$ cat src/rtl/gb_defs.sv
// Shared definitions for the interrupt controller: source bit indices,
// register addresses, controller FSM encoding and the vector base.
package gb_defs;

   // Interrupt source bit positions (bit 0 = highest priority)
   localparam int INT_VBLANK = 0;
   localparam int INT_STAT   = 1;
   localparam int INT_TIMER  = 2;
   localparam int INT_SERIAL = 3;
   localparam int INT_JOYPAD = 4;

   localparam int NUM_INT_SRC = 5;

   // Memory-mapped register addresses
   localparam logic [15:0] IF_ADDR_DEFAULT = 16'hFF0F;
   localparam logic [15:0] IE_ADDR_DEFAULT = 16'hFFFF;

   // Vector for source k is INT_VEC_BASE + 8*k
   localparam logic [15:0] INT_VEC_BASE = 16'h0040;

   // Controller FSM states
   typedef enum logic [1:0] {
      INT_IDLE     = 2'd0,
      INT_REQ      = 2'd1,
      INT_DISPATCH = 2'd2
   } int_state_t;

   // Jump target for a given vector index
   function automatic logic [15:0] int_vector(input logic [2:0] idx);
      return INT_VEC_BASE + {10'd0, idx, 3'b000};
   endfunction

endpackage

$ cat src/rtl/int_prio_enc.sv
// Lowest-set-bit priority encoder: bit 0 wins. Produces a valid flag and
// the 3-bit index of the winning request.
module int_prio_enc #(
   parameter int W = 5
) (
   input  logic [W-1:0] req,
   output logic         valid,
   output logic [2:0]   idx
);

   // Scan from the top down so the lowest set bit is the last assignment
   always_comb begin
      valid = |req;
      idx   = 3'd0;
      for (int i = W - 1; i >= 0; i--) begin
         if (req[i]) begin
            idx = 3'(i);
         end
      end
   end

endmodule

$ cat src/rtl/int_ctrl_mod.sv
// Interrupt controller feeding the PC stage. Holds IF/IE/IME, raises a
// registered request to control, and on acknowledge latches the vector
// index of the highest-priority pending source (or flags a lost request).
// Optional feature macro: INT_CTRL_HALT_WAKE_EN adds a registered HALT
// wake-up output that ignores IME; without it halt_wake is tied low.
module int_ctrl_mod
   import gb_defs::*;
#(
   parameter int          NUM_INT = NUM_INT_SRC,
   parameter logic [15:0] IF_ADDR = IF_ADDR_DEFAULT,
   parameter logic [15:0] IE_ADDR = IE_ADDR_DEFAULT
) (
   input  logic               clock,
   input  logic               reset,
   input  logic [NUM_INT-1:0] int_req,
   input  logic [15:0]        mem_addr,
   input  logic [7:0]         mem_wr_data,
   input  logic               mem_wr,
   output logic [7:0]         mem_rd_data,
   input  logic               ime_set_dly,
   input  logic               ime_set_now,
   input  logic               ime_clr,
   input  logic               instr_boundary,
   input  logic               int_ack,
   output logic               int_pending,
   output logic [2:0]         int_pc_out,
   output logic               int_vec_zero,
   output logic               halt_wake
);

   logic [NUM_INT-1:0] if_reg, if_next;
   logic [7:0]         ie_reg, ie_next;
   logic               ime_reg, ime_next;
   logic               ime_dly_reg, ime_dly_next;
   logic               pend_reg, pend_next;
   logic [2:0]         pc_reg, pc_next;
   logic               vz_reg, vz_next;
   int_state_t         state_reg, state_next;

   logic [NUM_INT-1:0] masked;
   logic               cond;
   logic               enc_valid;
   logic [2:0]         enc_idx;
   logic               dispatch;
   logic               if_wr;
   logic               ie_wr;

   assign if_wr    = mem_wr && (mem_addr == IF_ADDR);
   assign ie_wr    = mem_wr && (mem_addr == IE_ADDR);
   assign masked   = ie_reg[NUM_INT-1:0] & if_reg;
   assign cond     = ime_reg && (|masked);
   // An ack is honoured in IDLE and REQ; a repeat strobe during DISPATCH is ignored
   assign dispatch = int_ack && (state_reg != INT_DISPATCH);

   int_prio_enc #(
      .W (NUM_INT)
   ) u_prio_enc (
      .req   (masked),
      .valid (enc_valid),
      .idx   (enc_idx)
   );

   // Per-bit IF update: CPU write or ack clear first, then hardware set on top
   genvar gi;
   generate
      for (gi = 0; gi < NUM_INT; gi++) begin : g_if_bit
         logic ack_clr;
         logic sw_val;
         assign ack_clr = dispatch && enc_valid && (enc_idx == 3'(gi));
         assign sw_val  = if_wr ? mem_wr_data[gi] : if_reg[gi];
         assign if_next[gi] = int_req[gi] | (sw_val & ~ack_clr);
      end
   endgenerate

   assign ie_next = ie_wr ? mem_wr_data : ie_reg;

   // IME control: later statements take priority (ack/DI > RETI > EI)
   always_comb begin
      ime_next     = ime_reg;
      ime_dly_next = ime_dly_reg;
      if (instr_boundary && ime_dly_reg) begin
         ime_next     = 1'b1;
         ime_dly_next = 1'b0;
      end
      if (ime_set_dly) begin
         ime_dly_next = 1'b1;
      end
      if (ime_set_now) begin
         ime_next = 1'b1;
      end
      if (ime_clr) begin
         ime_next     = 1'b0;
         ime_dly_next = 1'b0;
      end
      if (dispatch) begin
         ime_next     = 1'b0;
         ime_dly_next = 1'b0;
      end
   end

   // Next-state logic for the request/dispatch handshake
   always_comb begin
      state_next = state_reg;
      case (state_reg)
         INT_IDLE: begin
            if (dispatch) begin
               state_next = INT_DISPATCH;
            end else if (pend_reg) begin
               state_next = INT_REQ;
            end
         end
         INT_REQ: begin
            if (dispatch) begin
               state_next = INT_DISPATCH;
            end else if (!cond) begin
               state_next = INT_IDLE;
            end
         end
         INT_DISPATCH: begin
            state_next = INT_IDLE;
         end
         default: begin
            state_next = INT_IDLE;
         end
      endcase
   end

   // Pending request is suppressed for the cycle spent in DISPATCH
   assign pend_next = cond && (state_next != INT_DISPATCH);

   // Latch the dispatched vector index, or flag a lost request
   always_comb begin
      pc_next = pc_reg;
      vz_next = vz_reg;
      if (dispatch) begin
         if (enc_valid) begin
            pc_next = enc_idx;
            vz_next = 1'b0;
         end else begin
            pc_next = 3'd0;
            vz_next = 1'b1;
         end
      end
   end

   // State registers
   always_ff @(posedge clock or negedge reset) begin
      if (!reset) begin
         if_reg      <= '0;
         ie_reg      <= '0;
         ime_reg     <= 1'b0;
         ime_dly_reg <= 1'b0;
         pend_reg    <= 1'b0;
         pc_reg      <= 3'd0;
         vz_reg      <= 1'b0;
         state_reg   <= INT_IDLE;
      end else begin
         if_reg      <= if_next;
         ie_reg      <= ie_next;
         ime_reg     <= ime_next;
         ime_dly_reg <= ime_dly_next;
         pend_reg    <= pend_next;
         pc_reg      <= pc_next;
         vz_reg      <= vz_next;
         state_reg   <= state_next;
      end
   end

   // Register readback; unused upper IF bits read as 1
   always_comb begin
      mem_rd_data = 8'h00;
      if (mem_addr == IF_ADDR) begin
         mem_rd_data = {{(8 - NUM_INT){1'b1}}, if_reg};
      end else if (mem_addr == IE_ADDR) begin
         mem_rd_data = ie_reg;
      end
   end

   assign int_pending  = pend_reg;
   assign int_pc_out   = pc_reg;
   assign int_vec_zero = vz_reg;

`ifdef INT_CTRL_HALT_WAKE_EN
   logic halt_wake_reg;

   // HALT wake-up from any enabled flag, regardless of IME
   always_ff @(posedge clock or negedge reset) begin
      if (!reset) begin
         halt_wake_reg <= 1'b0;
      end else begin
         halt_wake_reg <= |masked;
      end
   end

   assign halt_wake = halt_wake_reg;
`else
   assign halt_wake = 1'b0;
`endif

endmodule

$ cat config.mk
export PLATFORM = asap7
export DESIGN_NAME = int_ctrl_mod
export DESIGN_NICKNAME = d
export VERILOG_FILES = /design/src/rtl/gb_defs.sv /design/src/rtl/int_prio_enc.sv /design/src/rtl/int_ctrl_mod.sv
export SDC_FILE = /design/constraint.sdc
export NUM_CORES = 1
export LEC_CHECK = 0
export ABC_AREA = 1
export BUFFER_PORTS_ARGS = -buffer_cell BUFx4_ASAP7_75t_R
export CORE_ASPECT_RATIO = 1.25
export CORE_MARGIN = 2
export CORE_UTILIZATION = 28
export CORNER = BC
export CTS_CLUSTER_SIZE = 14
export DETAILED_ROUTE_END_ITERATION = 12
export SYNTH_ARGS = -nofsm -noshare
export SYNTH_HDL_FRONTEND = slang
export SYNTH_SLANG_ARGS = --single-unit
$ cat constraint.sdc
# times in ps, capacitances in fF
create_clock -name clock -period 190 [get_ports clock]
set_clock_uncertainty 5 [all_clocks]
set_input_delay 28.5 -clock clock [delete_from_list [all_inputs] [get_ports clock]]
set_output_delay 28.5 -clock clock [all_outputs]
set_load 3 [all_outputs]
$ cat asap7_excerpts/config.mk
# Some lines of asap7/config.mk
# A value set with ?= is a default, which the design's own settings replace.
export DONT_USE_CELLS          = *x1p*_ASAP7* *xp*_ASAP7*
export DONT_USE_CELLS          += SDF* ICG*
export IO_PLACER_H             ?= M4
export IO_PLACER_V             ?= M5
export PLACE_DENSITY ?= 0.60
export MIN_ROUTING_LAYER       ?= M2
export MIN_CLK_ROUTING_LAYER   ?= M4
export MAX_ROUTING_LAYER       ?= M7
$ cat asap7_excerpts/tech.lef
# Some lines of asap7/lef/asap7_tech_1x_201209.lef
LAYER M1
  TYPE ROUTING ;
  DIRECTION VERTICAL ;
  PITCH 0.036 ;
  WIDTH 0.018 ;
END M1
LAYER M2
  TYPE ROUTING ;
  DIRECTION HORIZONTAL ;
  WIDTH 0.018 ;
  PITCH 0.045 0.036 ;
END M2
LAYER M3
  TYPE ROUTING ;
  DIRECTION VERTICAL ;
  PITCH 0.036 ;
  WIDTH 0.018 ;
END M3
LAYER M4
  TYPE ROUTING ;
  DIRECTION HORIZONTAL ;
  PITCH 0.048 ;
  WIDTH 0.024 ;
END M4
LAYER M5
  TYPE ROUTING ;
  DIRECTION VERTICAL ;
  PITCH 0.048 ;
  WIDTH 0.024 ;
END M5
LAYER M6
  TYPE ROUTING ;
  DIRECTION HORIZONTAL ;
  PITCH 0.064 ;
  WIDTH 0.032 ;
END M6
LAYER M7
  TYPE ROUTING ;
  DIRECTION VERTICAL ;
  PITCH 0.064 ;
  WIDTH 0.032 ;
  TYPE ROUTING ;
  DIRECTION VERTICAL ;
END M7
# Some lines of asap7/lef/asap7sc7p5t_28_R_1x_220121a.lef
SITE asap7sc7p5t
  CLASS CORE ;
  SIZE 0.054 BY 0.270 ;
END asap7sc7p5t
$ cat asap7_excerpts/setRC.tcl
# Some lines of asap7/setRC.tcl
# kohm/um and fF/um, for estimates until the routed wires are extracted.
set_layer_rc -layer M2 -resistance 4.62311E-02 -capacitance 1.84542E-01
set_layer_rc -layer M3 -resistance 3.63251E-02 -capacitance 1.53955E-01
set_layer_rc -layer M4 -resistance 2.03083E-02 -capacitance 1.89434E-01
set_layer_rc -layer M5 -resistance 1.93005E-02 -capacitance 1.71593E-01
set_layer_rc -layer M6 -resistance 1.18619E-02 -capacitance 1.76146E-01
set_layer_rc -layer M7 -resistance 1.25311E-02 -capacitance 1.47030E-01
set_wire_rc -signal -resistance 3.23151E-02 -capacitance 1.73323E-01
set_wire_rc -clock -resistance 5.13971E-02 -capacitance 1.44549E-01
$ cat asap7_excerpts/cells.lib
/* Excerpt of the cell library that the flow read, with its values unchanged. It holds, for a
   selection of cell families, the type with the most total area after synthesis of the first run.
   It also covers part of the worst setup path after layout of the first run. Some of that path's
   arcs have their delay table, with only the index points near the path's slews and loads. Of an
   arc's conditions, only those that set its delay on the path are kept. The other tables are
   samples, cut to their first index points. All files have the units and conditions of the first.
   Everything else is left out. */
/* asap7/lib/NLDM/asap7sc7p5t_AO_RVT_FF_nldm_211120.lib.gz */
library (asap7sc7p5t_AO_RVT_FF_nldm_211120) {
  delay_model : table_lookup;
  capacitive_load_unit (1,ff);
  leakage_power_unit : "1pW";
  time_unit : "1ps";
  voltage_unit : "1V";
  nom_temperature : 0;
  nom_voltage : 0.77;
  operating_conditions (PVT_0P77V_0C) {
    process : 1;
    temperature : 0;
    voltage : 0.77;
  }
  lu_table_template (delay_template_7x7_x1) {
    variable_1 : input_net_transition;
    variable_2 : total_output_net_capacitance;
  }
  cell (AO22x1_ASAP7_75t_R) {
    area : 0.13122;
    pin (Y) {
      direction : output;
      function : "(A1 * A2) + (B1 * B2)";
      timing () {
        related_pin : "A2";
        timing_sense : positive_unate;
        timing_type : combinational;
        when : "(A1 * !B1 * B2)";
        cell_fall (delay_template_7x7_x1) {
          index_1 ("20, 40, 80");
          index_2 ("0.72, 1.44");
          values ( \
            "20.9848, 23.3318", \
            "24.4857, 26.9134", \
            "29.7038, 32.2627" \
          );
        }
      }
    }
    pin (A1) {
      direction : input;
      capacitance : 0.415121;
      rise_capacitance : 0.415121;
      fall_capacitance : 0.414887;
    }
    pin (A2) {
      direction : input;
      capacitance : 0.451093;
      rise_capacitance : 0.445555;
      fall_capacitance : 0.451093;
    }
    pin (B1) {
      direction : input;
      capacitance : 0.439486;
      rise_capacitance : 0.439486;
      fall_capacitance : 0.434294;
    }
    pin (B2) {
      direction : input;
      capacitance : 0.466129;
      rise_capacitance : 0.466129;
      fall_capacitance : 0.465552;
    }
  }
}
/* asap7/lib/NLDM/asap7sc7p5t_INVBUF_RVT_FF_nldm_220122.lib.gz */
library (asap7sc7p5t_INVBUF_RVT_FF_nldm_211120) {
  lu_table_template (delay_template_7x7_x1) {
    variable_1 : input_net_transition;
    variable_2 : total_output_net_capacitance;
  }
  cell (BUFx4_ASAP7_75t_R) {
    area : 0.10206;
    pin (Y) {
      direction : output;
      function : "A";
      timing () {
        related_pin : "A";
        timing_sense : positive_unate;
        timing_type : combinational;
        cell_fall (delay_template_7x7_x1) {
          index_1 ("5, 10");
          index_2 ("2.88, 5.76, 11.52");
          values ( \
            "18.9473, 21.5124, 25.7711", \
            "20.4529, 23.065, 27.3391" \
          );
        }
      }
    }
    pin (A) {
      direction : input;
      capacitance : 0.581966;
      rise_capacitance : 0.581966;
      fall_capacitance : 0.581489;
    }
  }
  cell (INVx1_ASAP7_75t_R) {
    area : 0.04374;
    leakage_power () {
      value : 32.6162;
    }
    pin (Y) {
      direction : output;
      function : "!A";
    }
    pin (A) {
      direction : input;
      capacitance : 0.683716;
      rise_capacitance : 0.683678;
      fall_capacitance : 0.683716;
    }
  }
}
/* asap7/lib/NLDM/asap7sc7p5t_OA_RVT_FF_nldm_211120.lib.gz */
library (asap7sc7p5t_OA_RVT_FF_nldm_211120) {
  power_lut_template (power_template_7x7_x1) {
    variable_1 : input_transition_time;
    variable_2 : total_output_net_capacitance;
  }
  cell (OAI21x1_ASAP7_75t_R) {
    area : 0.11664;
    leakage_power () {
      value : 91.5746;
    }
    pin (Y) {
      direction : output;
      function : "(!A1 * !A2) + (!B)";
      internal_power () {
        related_pin : "B";
        when : "(!A1 * A2)";
        rise_power (power_template_7x7_x1) {
          index_1 ("5, 10, 20");
          index_2 ("0.72, 1.44, 2.88");
          values ( \
            "0.448331, 0.457, 0.469057", \
            "0.437945, 0.443176, 0.454229", \
            "0.438069, 0.442039, 0.446175" \
          );
        }
      }
    }
    pin (A1) {
      direction : input;
      capacitance : 1.23921;
      rise_capacitance : 1.23921;
      fall_capacitance : 1.22492;
    }
    pin (A2) {
      direction : input;
      capacitance : 1.07892;
      rise_capacitance : 1.07761;
      fall_capacitance : 1.07892;
    }
    pin (B) {
      direction : input;
      capacitance : 1.37889;
      rise_capacitance : 1.37827;
      fall_capacitance : 1.37889;
    }
  }
}
/* asap7/lib/NLDM/asap7sc7p5t_SIMPLE_RVT_FF_nldm_211120.lib.gz */
library (asap7sc7p5t_SIMPLE_RVT_FF_nldm_250407) {
  lu_table_template (delay_template_7x7) {
    variable_1 : input_net_transition;
    variable_2 : total_output_net_capacitance;
  }
  cell (NAND2x1_ASAP7_75t_R) {
    area : 0.08748;
    cell_leakage_power : 73.0228;
    leakage_power () {
      value : 73.0228;
    }
    pin (Y) {
      direction : output;
      function : "(!A) + (!B)";
      timing () {
        related_pin : "B";
        timing_sense : negative_unate;
        timing_type : combinational;
        cell_rise (delay_template_7x7) {
          index_1 ("10, 20, 40");
          index_2 ("2.88, 5.76, 11.52");
          values ( \
            "13.8902, 21.6295, 36.8554", \
            "17.2648, 25.0184, 40.2995", \
            "22.7989, 31.8865, 47.2529" \
          );
        }
      }
    }
    pin (A) {
      direction : input;
      capacitance : 1.07898;
      rise_capacitance : 1.07898;
      fall_capacitance : 1.04531;
    }
    pin (B) {
      direction : input;
      capacitance : 1.08055;
      rise_capacitance : 1.07894;
      fall_capacitance : 1.08055;
    }
  }
  cell (NOR2x1_ASAP7_75t_R) {
    area : 0.08748;
    cell_leakage_power : 45.8729;
    leakage_power () {
      value : 45.8729;
    }
    pin (Y) {
      direction : output;
      function : "(!A * !B)";
      timing () {
        related_pin : "B";
        timing_sense : negative_unate;
        timing_type : combinational;
        cell_fall (delay_template_7x7) {
          index_1 ("10, 20, 40");
          index_2 ("2.88, 5.76");
          values ( \
            "12.5792, 19.3799", \
            "15.6103, 22.5113", \
            "20.0074, 28.5541" \
          );
        }
      }
    }
    pin (A) {
      direction : input;
      capacitance : 1.08944;
      rise_capacitance : 1.05275;
      fall_capacitance : 1.08944;
    }
    pin (B) {
      direction : input;
      capacitance : 1.10419;
      rise_capacitance : 1.10419;
      fall_capacitance : 1.10223;
    }
  }
  cell (NOR2x2_ASAP7_75t_R) {
    area : 0.1458;
    pin (Y) {
      direction : output;
      function : "(!A * !B)";
      timing () {
        related_pin : "B";
        timing_sense : negative_unate;
        timing_type : combinational;
        cell_fall (delay_template_7x7) {
          index_1 ("10, 20, 40, 80");
          index_2 ("5.76, 11.52, 23.04");
          values ( \
            "12.7118, 19.545, 33.0224", \
            "15.7468, 22.679, 36.2024", \
            "20.1329, 28.7236, 42.6161", \
            "26.023, 37.358, 54.6758" \
          );
        }
      }
    }
    pin (A) {
      direction : input;
      capacitance : 2.10831;
      rise_capacitance : 2.03878;
      fall_capacitance : 2.10831;
    }
    pin (B) {
      direction : input;
      capacitance : 2.22658;
      rise_capacitance : 2.22658;
      fall_capacitance : 2.22236;
    }
  }
}
/* asap7/lib/NLDM/asap7sc7p5t_SEQ_RVT_FF_nldm_220123.lib */
library (asap7sc7p5t_SEQ_RVT_FF_nldm_220123) {
  power_lut_template (passive_power_template_7x1) {
    variable_1 : input_transition_time;
  }
  cell (DFFASRHQNx1_ASAP7_75t_R) {
    area : 0.37908;
    leakage_power () {
      value : 190.671;
    }
    pin (QN) {
      direction : output;
      function : "IQN";
    }
    pin (CLK) {
      direction : input;
      capacitance : 0.503152;
      rise_capacitance : 0.503152;
      fall_capacitance : 0.502958;
      internal_power () {
        when : "(!D * !RESETN * !SETN * !QN)";
        rise_power (passive_power_template_7x1) {
          index_1 ("5, 10");
          values ( \
            "0.3345, 0.32966" \
          );
        }
      }
    }
    pin (D) {
      direction : input;
      capacitance : 0.623429;
      rise_capacitance : 0.623429;
      fall_capacitance : 0.620511;
    }
    pin (RESETN) {
      direction : input;
      capacitance : 0.802909;
      rise_capacitance : 0.802909;
      fall_capacitance : 0.800303;
    }
    pin (SETN) {
      direction : input;
      capacitance : 1.16446;
      rise_capacitance : 1.16211;
      fall_capacitance : 1.16446;
    }
    ff (IQN,IQNN) {
      clear : "!SETN";
      clocked_on : "CLK";
      next_state : "!D";
      preset : "!RESETN";
    }
  }
}
### Word-level counts from Yosys, hierarchy flattened

Index checks and enable logic that the tools add are counted.

* register bits after elaboration: 22
* input bits: 37
* output and inout bits: 14
* logic and storage cells: 77

* equality and inequality tests: 9
* bitwise logic cells: 16
* reductions and logical operators: 17
* mux-type cells: 27

Operators with widths (number)
* 16-bit == test (second input constant): 2
* 3-bit 2-to-1 mux: 6
* 8-bit 2-to-1 mux: 2
* 1-bit 2-to-1 mux: 14
* 1-bit logical AND: 12
* 2-bit 2-to-1 mux: 4
* 4-bit nonzero test: 2
* 3-bit by 2-bit == test with 1-bit output (second input constant): 2
* 1-bit AND: 5
* 5-bit AND: 1
* 1-bit inverter: 5
* 1-bit OR: 5
* 5-bit OR reduction: 1
* 2-bit != test (second input constant): 2
* 2-bit case mux with 2 select lines: 1
* 3-bit by 1-bit == test with 1-bit output (second input constant): 1
* 3-bit == test (second input constant): 1
* 3-bit zero test: 1
* 2-bit by 1-bit == test with 1-bit output (second input constant): 1
* 2-bit zero test: 1

### Depth between registers and ports, before layout

Gate-level depths: netlist of the first run.

* word-level depth: 11
* gate-level depth with buffers: 7
* depth with buffers taken out: 7

### Modules after synthesis

Synthesis of the first run repeated with hierarchy kept, for this count alone.

* cell total of the unflattened synthesis: 167
* area, all modules: 21.943 um2

Modules (own cells, without submodules)
* int_ctrl_mod: cells an instance 156, times used 1, sequential area each 8.340 um2, area an instance 20.762 um2
* int_prio_enc: cells an instance 11, times used 1, sequential area each 0.000 um2, area an instance 1.181 um2

### Worst setup path after synthesis of the first run

No wires, ideal clock.

* kind: reg-to-reg
* from: register ie_reg[0]
* to: register if_reg[4]
* cell stages (with the launch flop): 6
* arrival: 135.5 ps
* path buffers: 0
* setup slack: 34.5 ps
* clock period less this slack: 155.5 ps
* cells stage by stage: DFFASRHQNx1 NOR2x1 NOR3x1 NAND3x1 OAI21x1 OAI21x1

* longest elaborated chain between the ends: 7

Ends and longest elaborated chain
* from (decl): line int_ctrl_mod.sv:32 `logic [7:0] ie_reg, ie_next;`
* from (signal assigned): line int_ctrl_mod.sv:159 `ie_reg <= ie_next;`
* 5-bit AND (*): line int_ctrl_mod.sv:50 `assign masked = ie_reg[NUM_INT-1:0] & if_reg;`
* 3-bit 2-to-1 mux / 5-bit OR reduction (equally long branches): line int_prio_enc.sv:16, int_prio_enc.sv:13
* 3-bit == test / 1-bit logical AND (equally long branches): line int_ctrl_mod.sv:69 `assign ack_clr = dispatch && enc_valid && (enc_idx == 3'(gi));`
* 1-bit logical AND (*): line int_ctrl_mod.sv:69
* 1-bit inverter (*): line int_ctrl_mod.sv:71 `assign if_next[gi] = int_req[gi] | (sw_val & ~ack_clr);`
* 1-bit AND (*): line int_ctrl_mod.sv:71
* 1-bit OR (*): line int_ctrl_mod.sv:71
* named net if_next[4]: line int_ctrl_mod.sv:31 `logic [NUM_INT-1:0] if_reg, if_next;`
* to (signal assigned): line int_ctrl_mod.sv:158 `if_reg <= if_next;`
* to (decl): line int_ctrl_mod.sv:31

Mark *: on every way through the listed nets, which the timed path passes. The rest lies on a longest branch.
A chain may end at the register's enable or synchronous reset.

### Worst setup path in the final report of the first run

* from: input mem_addr[1]
* to: output mem_rd_data[4]

* longest elaborated chain between the ends: 3

Ends and longest elaborated chain
* from (decl): line int_ctrl_mod.sv:16 `input logic [15:0] mem_addr,`
* 16-bit == test: line int_ctrl_mod.sv:174 `end else if (mem_addr == IE_ADDR) begin`
* 8-bit 2-to-1 mux: line int_ctrl_mod.sv:174
* 8-bit 2-to-1 mux (*): line int_ctrl_mod.sv:172 `if (mem_addr == IF_ADDR) begin`
* to (decl): line int_ctrl_mod.sv:19 `output logic [7:0] mem_rd_data,`

Mark *: on every way between the ends. The rest lies on a longest branch, timed or not.

### Use of the excerpt's cells after synthesis of the first run

Cells by type
* DFFASRHQNx1: number 22, total area 8.340 um2
* OAI21x1: number 22, total area 2.566 um2
* NOR2x1: number 26, total area 2.274 um2
* NAND2x1: number 19, total area 1.662 um2
* INVx1: number 30, total area 1.312 um2
* AO22x1: number 7, total area 0.919 um2
* NOR2x2: number 2, total area 0.292 um2
* other types (17): number 29, total area 3.660 um2
* total: number 157, total area 21.024 um2

### Worst setup path after layout of the first run, arc by arc

With extracted wires. A load is pins plus wire; the timer also models wire resistance, so a delay can differ from the table's value at that load.

* kind: input-to-output
* input arrival: 28.5 ps

Arcs
* BUFx4: pins A->Y, edges fall->fall, wire delay to the input 0.1 ps, input transition 0.2 ps, fanout 1, output load 1.07 fF, arc delay 15.9 ps
* NAND2x1: pins A->Y, edges fall->rise, wire delay to the input 0.0 ps, input transition 7.1 ps, fanout 2, output load 1.86 fF, arc delay 11.5 ps
* NOR2x1: pins B->Y, edges rise->fall, wire delay to the input 0.1 ps, input transition 16.1 ps, fanout 2, output load 3.22 fF, arc delay 15.2 ps
* NAND2x1: pins B->Y, edges fall->rise, wire delay to the input 0.1 ps, input transition 21.0 ps, fanout 2, output load 3.14 fF, arc delay 18.1 ps
* NOR2x2: pins B->Y, edges rise->fall, wire delay to the input 0.2 ps, input transition 24.1 ps, fanout 8, output load 5.86 fF, arc delay 16.5 ps
* AO22x1: pins A2->Y, edges fall->fall, wire delay to the input 0.7 ps, input transition 23.0 ps, fanout 1, output load 0.61 fF, arc delay 21.2 ps
* BUFx4: pins A->Y, edges fall->fall, wire delay to the input 0.0 ps, input transition 7.7 ps, fanout 1, output load 3.41 fF, arc delay 20.0 ps

* arrival: 148.8 ps
* required time: 156.5 ps
* setup slack: 7.7 ps

==> run metrics, run 1 <==
status completed; 1st-iter DRT viols 6; Async SR Flop Fraction 1.00; Via Count around 1.5k; post-CTS setup buffer count 0; Max Transition Viols Final 0; TritonRoute pass-1 iters 4; htree depth 1; Tcrit/Tclk final 0.960; gr usage total 0.0350; Max-cap violations 0; Mapped Area around 21 um2; Syn Inst Count approximately 160; largest family of logic cells by synthesized area simple AND/OR/NAND/NOR gates; Tmin final around 180 ps; flops & latches, synth 22; Unique masters post-synth 24; R2R Setup Slk 19 ps; Register Area roughly 8.3 um2; CP required 157 ps; Compound-Gate Fraction of Synth Area 0.208; crit path DAT 149 ps; GRT overflow 0; footprint of the multi-input gates ~11 um2; Core Footprint 72.5 um2; post-DP HPWL 396 um; row count 35; Worst-path clk slew between 20 and 30 ps; maximum VDD drop approximately 0.0025 V; top post-synthesis cells by area DFFASRHQNx1 40%, OAI21x1 12%, NOR2x1 11%; worst reg2reg path depth 5; Routed Wire Length 445 um; routed wl M3 a little under 200 um; Adder-Cell Fraction of Synth Area 0; Boundary Pins 51; CTS sink cnt 22; FF-to-FF End if_reg[4]; chip width between 10 and 15 um; GP Congestion 0.532; Starting Density 0.290; share of cells above drive strength 1 0.349; Syn Area/Cell between 0.1 and 0.15 um2; fill count roughly 400; worst-path fanout max 8; area share of and/or/nand/nor cells after synthesis 0.313; total die area 161 um2; number of global-route vias before repair roughly 1.5k; LEAKAGE about 17 nW; # nets final 279; Yosys top cell by area DFFASRHQNx1; wl on M2 roughly 170 um; xor/xnor share of the synthesized area 0; I/O Buffers 49; WS Path Type in2out; largest net degree at the start of global routing 23; Hold Crit Class in2async; Reg2Reg Launch Point ie_reg[0]; critical path launch point type input port; Die Ht around 14 um; count leader, synth INVx1; final core utilization 0.416; top cells by count, synth 30 x INVx1, 26 x NOR2x1, 22 x DFFASRHQNx1, 22 x OAI21x1, 19 x NAND2x1; Worst Setup End Kind primary output; antenna viol nets, final 0; Seq/Total Area, Yosys 0.397; unrepaired setup endpoints after global routing false; clock root cell BUFx2; CTS tree done; WL/cell between 1 and 1.5 um; Worst Tran Pin Value slightly below 50 ps; WL M4 57 um; max reg flops 8; # diodes 0; Rel. slew slack 0.850; Cell Pwr Density ~11,000 nW/um2; Hold Fails Final Rpt 0; YS warnings 1; global-route wire length before repair around 730 um; Area growth syn-to-layout 43.6%; Clk Latency, worst-skew pair roughly 35 ps; DR top layer M5; FMAX around 5500 MHz; DRC Markers 0; vias per cell 4.69; CTS buffer count 3; Synth top area share 0.397; Top FF cell, synth DFFASRHQNx1; TNS Setup 0 ps; # setup viols final 0; clock buffer depth 2
-- cell families (layout without fill, tap and decap cells) --
family	Yosys count	count (layout)
buffers and inverters	32	95
DFF	22	22
and+or+nand+nor	63	63
other	2	23
AOI/OAI and AO/OA	38	38
-- how the worst max path moves through the flow --
stage | start | endpoint | slack [ps] | depth (start not counted)
after CTS | mem_addr[11] | mem_rd_data[4] | 0.7 | 7
after global placement | mem_addr[1] | mem_rd_data[0] | 1 | 7
after detailed placement | mem_addr[1] | mem_rd_data[4] | 0.8 | 7
final | mem_addr[1] | mem_rd_data[4] | 8 | 7
after global routing | mem_addr[1] | mem_rd_data[1] | 0.3 | 7
after floorplan | ie_reg[0] | if_reg[4] | 34 | 5
-- cell usage in the layout (no fill, tap or decap), drive strengths merged, types with 3 or more instances in the layout --
| cell | count |
|---|---|
| TIEHI | 22 |
| DFFASRHQN | 22 |
| AO21 | 4 |
| NOR3 | 3 |
| AO22 | 7 |
| BUF | 65 |
| OAI21 | 22 |
| OA21 | 3 |
| NAND2 | 24 |
| NOR2 | 28 |
| INV | 30 |
-- report_power, final --
| part | internal, mW | leakage (nW) | switching, mW |
|---|---|---|---|
| Clock | 0.0452 | 0.283 | 0.0531 |
| Combinational | 0.0421 | 14.2 | 0.0401 |
| Sequential | 0.143 | 2.65 | 0.00325 |
| Total | 0.230 | 17.1 | 0.0965 |
-- stage by stage --
step / hold WS (ps) / total power [mW] / instances / cell area, um2 / worst slack, ps
2_1_floorplan: 6.60 / 0.188 / 178 / 21.9 / 34.5
3_3_place_gp: 32.2 / 0.230 / 301 / 29.2 / 1.20
3_5_place_dp: 31.9 / 0.230 / 301 / 29.2 / 0.766
4_1_cts: 1.50 / 0.330 / 311 / 30.1 / 0.673
5_1_grt: 1.33 / 0.338 / 311 / 30.2 / 0.281
6_report: 2.56 / 0.326 / 311 / 30.2 / 7.67
-- what timing repair did --
| action | CTS | global route |
|---|---|---|
| hold endpoints to repair | 27 | 0 |
| resized for setup | 0 | 2 |
| hold buffers | 6 | 0 |
| setup endpoints to repair | 0 | 8 |
-- per-layer routing --
metal,up-vias,track usage
M7,-,0
M6,0,0
M5,0,0.0180
M4,19,0.0210
M3,68,0.0639
M2,738,0.0705
M1,634,-
-- worst max-delay path: stages --
cell,delay [ps]
BUFx4,16
NAND2x1,12
NOR2x1,15
NAND2x1,18
NOR2x2,16
AO22x1,21
BUFx4,20
-- final cells by class --
class	instances	area share
Timing Repair Buffer	61	0.200
Multi-Input combinational cell	101	0.367
Sequential cell	22	0.276
Tie cell	23	0.0333
Clock buffer	4	0.0130
Tap cell	70	0.0676
Inverter	30	0.0435
Note: power is estimated with default switching activity, not from simulation.
==> run 2: changes to the inputs <==
--- a/config.mk
+++ b/config.mk
@@ -7,12 +7,15 @@
 export LEC_CHECK = 0
 export ABC_AREA = 1
 export BUFFER_PORTS_ARGS = -buffer_cell BUFx4_ASAP7_75t_R
-export CORE_ASPECT_RATIO = 1.25
+export CELL_PAD_IN_SITES_DETAIL_PLACEMENT = 1
+export CELL_PAD_IN_SITES_GLOBAL_PLACEMENT = 2
+export CORE_ASPECT_RATIO = 1.1
 export CORE_MARGIN = 2
 export CORE_UTILIZATION = 28
 export CORNER = BC
 export CTS_CLUSTER_SIZE = 14
 export DETAILED_ROUTE_END_ITERATION = 12
+export PLACE_DENSITY_LB_ADDON = 0.1
 export SYNTH_ARGS = -nofsm -noshare
 export SYNTH_HDL_FRONTEND = slang
 export SYNTH_SLANG_ARGS = --single-unit
==> run 2 against run 1 <==
Net effect: power shrank 7.9%; highest routed layer unchanged; worst hold slack lost 1.4 ps; critical endpoint is now mem_rd_data[1]; first-iteration DRC count grew to 4.2 times the previous value; critical path depth stayed put; non-clock buffer count fell by 3; cell area fell by 1.7%; via count is 6.9% higher.
==> run metrics, run 2 (synthesis gave the netlist of run 1 again) <==
Routed Wire Length 518 um (was 445 um); # diodes 0 (unchanged); Max Transition Viols Final 0 (unchanged); Starting Density 0.287 (was 0.290); antenna viol nets, final 0 (unchanged); Die Ht 13.1 um (was 13.7 um); Placed Area 29.1 um2 (was 29.2 um2); gr usage total 0.0418 (was 0.0350); clock root cell BUFx2 (unchanged); CTS buffer count 3 (unchanged); vias per cell 5.15 (was 4.69); # nets final 276 (was 279); Cell Pwr Density 10,100 nW/um2 (was 10,800 nW/um2); routed wl M3 252 um (was 197 um); CTS sink cnt 22 (unchanged); chip width 12.3 um (was 11.8 um); most frequent cells in the layout 49 x BUFx4, 30 x INVx1, 24 x NOR2x1 (unchanged); Core Footprint 73.1 um2 (was 72.5 um2); 1st-iter DRT viols 25 (was 6); worst-path fanout max 8 (unchanged); clock buffer depth 2 (unchanged); Worst-path clk slew 25 ps (was 26 ps); TritonRoute pass-1 iters 2 (was 4); hold path endpoint if_reg[0]; FF-to-FF End if_reg[4] (unchanged); row count 33 (was 35); Worst Min Path Start int_req[0]; Max-cap violations 0 (unchanged); WS Path Type in2out (unchanged); # setup viols final 0 (unchanged); Boundary Pins 51 (unchanged); FMAX 5400 MHz (was 5480 MHz); global-route wire length before repair 859 um (was 729 um); Area growth syn-to-layout 41.1% (was 43.6%); share of cells above drive strength 1 0.338 (was 0.349); Worst Setup End Kind primary output (unchanged); crit path DAT 152 ps (was 149 ps); wl on M2 176 um (was 167 um); Hold Fails Final Rpt 0 (unchanged); LEAKAGE 16.9 nW (was 17.1 nW); Worst Tran Pin Value 50.6 ps (was 48.0 ps); maximum VDD drop 0.00253 V (was 0.00246 V); CP required 157 ps (about the same); post-DP HPWL 458 um (was 396 um); CTS tree done (unchanged); GP Congestion 0.529 (was 0.532); Rel. slew slack 0.842 (was 0.850); final core utilization 0.406 (was 0.416); Worst Hold Path Cells 3; R2R Setup Slk 20 ps (was 19 ps); DRC Markers 0 (unchanged); max reg flops 8 (unchanged); Tcrit/Tclk final 0.974 (was 0.960); WL M4 40 um (was 57 um); total die area 160 um2 (was 161 um2); most common cell after layout, fill and taps aside BUFx4 (unchanged); unrepaired setup endpoints after global routing false (unchanged); largest net degree at the start of global routing 23 (unchanged); htree depth 1 (unchanged); number of global-route vias before repair 1,745 (was 1,473); post-CTS setup buffer count 0 (unchanged); Clk Latency, worst-skew pair 35 ps (about the same); Hold Crit Class in2reg (was in2async); GRT overflow 0 (unchanged); status completed (unchanged); final instance area 29.7 um2 (was 30.2 um2); Via Count 1,559 (was 1,459); Reg2Reg Launch Point state_reg[0] (was ie_reg[0]); Tmin final 185 ps (was 182 ps); I/O Buffers 49 (unchanged); critical path launch point type input port (unchanged); WL/cell 1.71 um (was 1.43 um); worst reg2reg path depth 6 (was 5)
[run 2: worst max-delay path by stage]
stage                           to  cells past startpoint   startpoint
floorplan                if_reg[4]                      5    ie_reg[0]
CTS                 mem_rd_data[1]                      7  mem_addr[1]
global placement    mem_rd_data[2]                      7  mem_addr[1]
global route        mem_rd_data[3]                      7  mem_addr[1]
finish              mem_rd_data[1]                      7  mem_addr[1]
detailed placement  mem_rd_data[1]                      7  mem_addr[1]
[run 2: report_power, final]
group          switching [mW]  internal (mW)  leakage, nW
Sequential            0.00347          0.143         2.65
Combinational          0.0407         0.0411         14.1
Clock                  0.0510         0.0217        0.130
[run 2: worst max-delay path: stages]
cell and delay (ps):
BUFx4 16, NAND2x1 12, NOR2x1 15, NAND2x1 20, NOR2x2 16, AO22x1 21
BUFx4 20
[run 2: metrics by stage]
step,worst slack (ps),hold WS [ps],setup TNS [ps],power (mW),instances
final,4.97,1.14,0,0.301,303
after detailed placement,-0.763,32.0,-2.27,0.232,297
after global routing,0.319,0.213,0,0.313,303
after global placement,-0.189,32.0,-0.458,0.231,297
after floorplan,34.5,6.60,0,0.188,178
after CTS,1.06,0.0825,0,0.304,302
[run 2: final cells by class]
cell class	count	area [um2]
Clock buffer	3	0.219
Timing Repair Buffer	58	5.80
Inverter	30	1.31
Tap cell	66	1.92
Fill cell	492	43.5
Sequential cell	22	8.34
Tie cell	23	1.01
Multi-Input combinational cell	101	11.1
[run 2: layer usage]
metal	track usage	share of wire
M4	0.0193	0.077
M7	0	0
M2	0.0733	0.34
M3	0.0893	0.49
M5	0.0221	0.095
M6	0	0
[run 2: what timing repair did]
action / CTS / global route
hold buffers: 2 / 1
gates cloned: 0 / 0
resized for setup: 1 / 1
hold endpoints to repair: 23 / 1
endpoints found under the setup margin: 3 / 5
==> run 3: changes to the inputs <==
--- a/config.mk
+++ b/config.mk
@@ -5,7 +5,6 @@
 export SDC_FILE = /design/constraint.sdc
 export NUM_CORES = 1
 export LEC_CHECK = 0
-export ABC_AREA = 1
 export BUFFER_PORTS_ARGS = -buffer_cell BUFx4_ASAP7_75t_R
 export CELL_PAD_IN_SITES_DETAIL_PLACEMENT = 1
 export CELL_PAD_IN_SITES_GLOBAL_PLACEMENT = 2
==> run 3 against run 2 <==
Net effect: sequential share of layout area up 1.5 points; routed wire length grew 3.3%; combinational power shrank 30%; worst setup slack better by 3.8 ps; clock power rose by 40%; critical endpoint is now mem_rd_data[4].
==> run metrics, run 3 <==
status completed (unchanged); count leader, synth DFFASRHQNx1 (was INVx1); Sw Ratio 0.299 (was 0.317); Hold Fails Final Rpt 0 (unchanged); Critical-path top delay cell AND4x2 (was AO22x1); top cells by count, synth 22 x DFFASRHQNx1, 21 x INVx1, 17 x AO21x1 (was 30 x INVx1, 26 x NOR2x1, 22 x DFFASRHQNx1, 22 x OAI21x1, 19 x NAND2x1); WL/cell 1.94 um (was 1.71 um); clock buffer depth 2 (unchanged); Area growth syn-to-layout 49.5% (was 41.1%); Async SR Flop Fraction 1.00 (unchanged); stages on the worst setup path 6 (was 7); Placed Area 27.2 um2 (was 29.1 um2); CTS tree done (unchanged); Syn Area/Cell 0.146 um2 (was 0.134 um2); Max Transition Viols Final 0 (unchanged); Non-Filler Instances 276 (was 303); area share of and/or/nand/nor cells after synthesis 0.167 (was 0.313); Hold Crit Class in2async (was in2reg); Seq pwr share 0.425 (was 0.486); critical path launch point type input port (unchanged); Internal Power 193 uW (was 205 uW); Worst-path clk slew 29 ps (was 25 ps); Compound-Gate Fraction of Synth Area 0.320 (was 0.208); Place WS -4.71 ps (was -0.763 ps); Worst Tran Pin Value 62.1 ps (was 50.6 ps); clock power share 0.368 (was 0.242); slowest stage delay, CP 29 ps (was 21 ps); Worst Setup End Kind primary output (unchanged); worst reg2reg path depth 4 (was 6); Die Ht 12.6 um (was 13.1 um); routed wl M3 275 um (was 252 um); CTS sink cnt 22 (unchanged); crit-path leading delay family simple AND/OR/NAND/NOR gates (unchanged); WS Path Type in2out (unchanged); Top FF cell, synth DFFASRHQNx1 (unchanged); Yosys top cell by area DFFASRHQNx1 (unchanged); clock root cell BUFx2 (unchanged); Adder-Cell Fraction of Synth Area 0 (unchanged); final instance area 28.2 um2 (was 29.7 um2); Clk Latency, worst-skew pair 36 ps (was 35 ps); CP most frequent cell BUFx4f; DR top layer M5 (unchanged); crit-path cells BUFx4f > AND4x2 > AND5x2 > NAND2x2 > OAI22x1 > BUFx4f (was BUFx4 > NAND2x1 > NOR2x1 > NAND2x1 > NOR2x2 > AO22x1 > BUFx4); GP Congestion 0.521 (was 0.529); worst-path fanout max 8 (unchanged); row count 31 (was 33); crit path DAT 148 ps (was 152 ps); global-route wire length before repair 849 um (was 859 um); htree depth 1 (unchanged); xor/xnor share of the synthesized area 0 (unchanged); max reg flops 8 (unchanged); Via Count 1,550 (was 1,559); gr usage total 0.0442 (was 0.0418); last element of the critical path mem_rd_data[4] (was mem_rd_data[1]); most frequent cells in the layout 37 x BUFx4, 22 x DFFASRHQNx1, 22 x TIEHIx1, 21 x INVx1, 17 x AO21x1 (was 49 x BUFx4, 30 x INVx1, 24 x NOR2x1); # diodes 0 (unchanged); CP required 157 ps (about the same); vias per cell 5.62 (was 5.15); GRT overflow 0 (unchanged); R2R Setup Slk 26 ps (was 20 ps); 1st-iter DRT viols 45 (was 25); Routed Wire Length 535 um (was 518 um); WL M4 63 um (was 40 um); Cell Pwr Density 9800 nW/um2 (was 10,100 nW/um2); antenna viol nets, final 0 (unchanged); LEAKAGE 15.7 nW (was 16.9 nW); Rel. slew slack 0.806 (was 0.842); Boundary Pins 51 (unchanged); combinational power share 0.207 (was 0.272); I/O Buffers 49 (unchanged); maximum VDD drop 0.00337 V (was 0.00253 V); YS warnings 1 (unchanged); CTS buffer count 3 (unchanged); placed cells 266 (was 297); top post-synthesis cells by area DFFASRHQNx1 44%, AO21x1 7.9%, OAI22x1 5.4% (was DFFASRHQNx1 40%, OAI21x1 12%, NOR2x1 11%); chip width 11.8 um (was 12.3 um); total die area 149 um2 (was 160 um2); Final Total Pwr 276 uW (was 301 uW); wl on M2 176 um (unchanged); worst setup margin 8.77 ps (was 4.97 ps); Core Footprint 64.6 um2 (was 73.1 um2); # nets final 252 (was 276); largest net degree at the start of global routing 23 (unchanged); Synth top area share 0.443 (was 0.397); number of global-route vias before repair 1,599 (was 1,745); Mapped Area 18.8 um2 (was 21.0 um2); flops & latches, synth 22 (unchanged); Buf/Inv on CP 2 (unchanged); # setup viols final 0 (unchanged); Starting Density 0.291 (was 0.287); Switch Pwr 82.5 uW (was 95.2 uW); Seq/Total Area, Yosys 0.443 (was 0.397); Reg2Reg Launch Point state_reg[0] (unchanged); Tcrit/Tclk final 0.954 (was 0.974); Max-cap violations 0 (unchanged); unrepaired setup endpoints after global routing false (unchanged); FMAX 5520 MHz (was 5400 MHz); largest family of logic cells by synthesized area compound AO/OA/AOI/OAI gates (was simple AND/OR/NAND/NOR gates); post-DP HPWL 452 um (was 458 um); TritonRoute pass-1 iters 5 (was 2); share of cells above drive strength 1 0.439 (was 0.338); Unique masters post-synth 27 (was 24); CP startpoint mem_addr[0] (was mem_addr[1]); most common cell after layout, fill and taps aside BUFx4 (unchanged); FF-to-FF End if_reg[4] (unchanged); Tmin final 181 ps (was 185 ps); Hold WS 1.05 ps (was 1.14 ps); Syn Inst Count 129 (was 157); DRC Markers 0 (unchanged)
==> run 3: cell count changes after synthesis, moves of 4 or more <==
cell and change:
AO21x1 +13, INVx1 -9, OAI21x1 -14, OA21x2 +7
OA33x2 +4, OAI22x1 +7, NAND2x1 -17, NOR2x1 -22
AO22x1 -7
==> run 3: worst min path at each step <==
stage / startpoint / endpoint / slack [ps]
floorplan: reset / ie_reg[0] / 7
global placement: reset / ime_dly_reg / 32
detailed placement: reset / ime_dly_reg / 32
CTS: int_req[2] / if_reg[2] / 0.2
global route: int_req[2] / if_reg[2] / 0.02
finish: reset / ime_dly_reg / 1
==> run 3: worst reg2reg max path, stage by stage, from the launching register on <==
cell	delay, ps
DFFASRHQNx1	52
INVx1	14
OAI21x1	30
OR5x1	33
AO31x2	18
==> run 3: what timing repair did <==
item | 4_1_cts | 5_1_grt
pin swaps | 2 | 4
gates resized for setup | 8 | 4
setup buffers | 0 | 0
hold endpoints to repair | 26 | 1
cloned | 0 | 0
hold buffers | 5 | 1
endpoints found under the setup margin | 8 | 8
==> run 3: layer usage <==
layer | global-route usage | up-vias
M7 | 0 | -
M6 | 0 | 0
M5 | 0.0110 | 0
M4 | 0.0269 | 26
M3 | 0.0946 | 85
M2 | 0.0822 | 834
M1 | - | 605
==> run 3: area by class of cell <==
| class | instances | area (um2) |
|---|---|---|
| multi-input combinational | 80 | 9.19 |
| tap | 62 | 1.81 |
| inverter | 21 | 0.919 |
| clock buffer | 4 | 0.394 |
| fill | 444 | 36.5 |
| sequential | 22 | 8.34 |
| tie | 23 | 1.01 |
| timing repair buffer | 64 | 6.52 |
==> run 3: kinds of logic (layout without fill, tap and decap cells) <==
family / count (synthesis) / after routing
buffers and inverters: 25 / 89
other: 2 / 23
flip-flops: 22 / 22
AO/OA/AOI/OAI: 52 / 52
AND/OR/NAND/NOR: 28 / 28
==> run 3: power groups by stage <==
stage / clock, mW / sequential, mW / combinational (mW)
finish: 0.102 / 0.117 / 0.0570
global route: 0.106 / 0.117 / 0.0598
CTS: 0.104 / 0.117 / 0.0569
detailed placement: 0 / 0.121 / 0.0546
global placement: 0 / 0.121 / 0.0539
floorplan: 0 / 0.121 / 0.0177
==> run 3: through the flow <==
stage	util	setup TNS, ps
6_report	0.436	0
5_1_grt	0.436	0
4_1_cts	0.434	0
3_5_place_dp	0.420	-26.8
3_3_place_gp	0.420	-17.6
2_1_floorplan	-	0
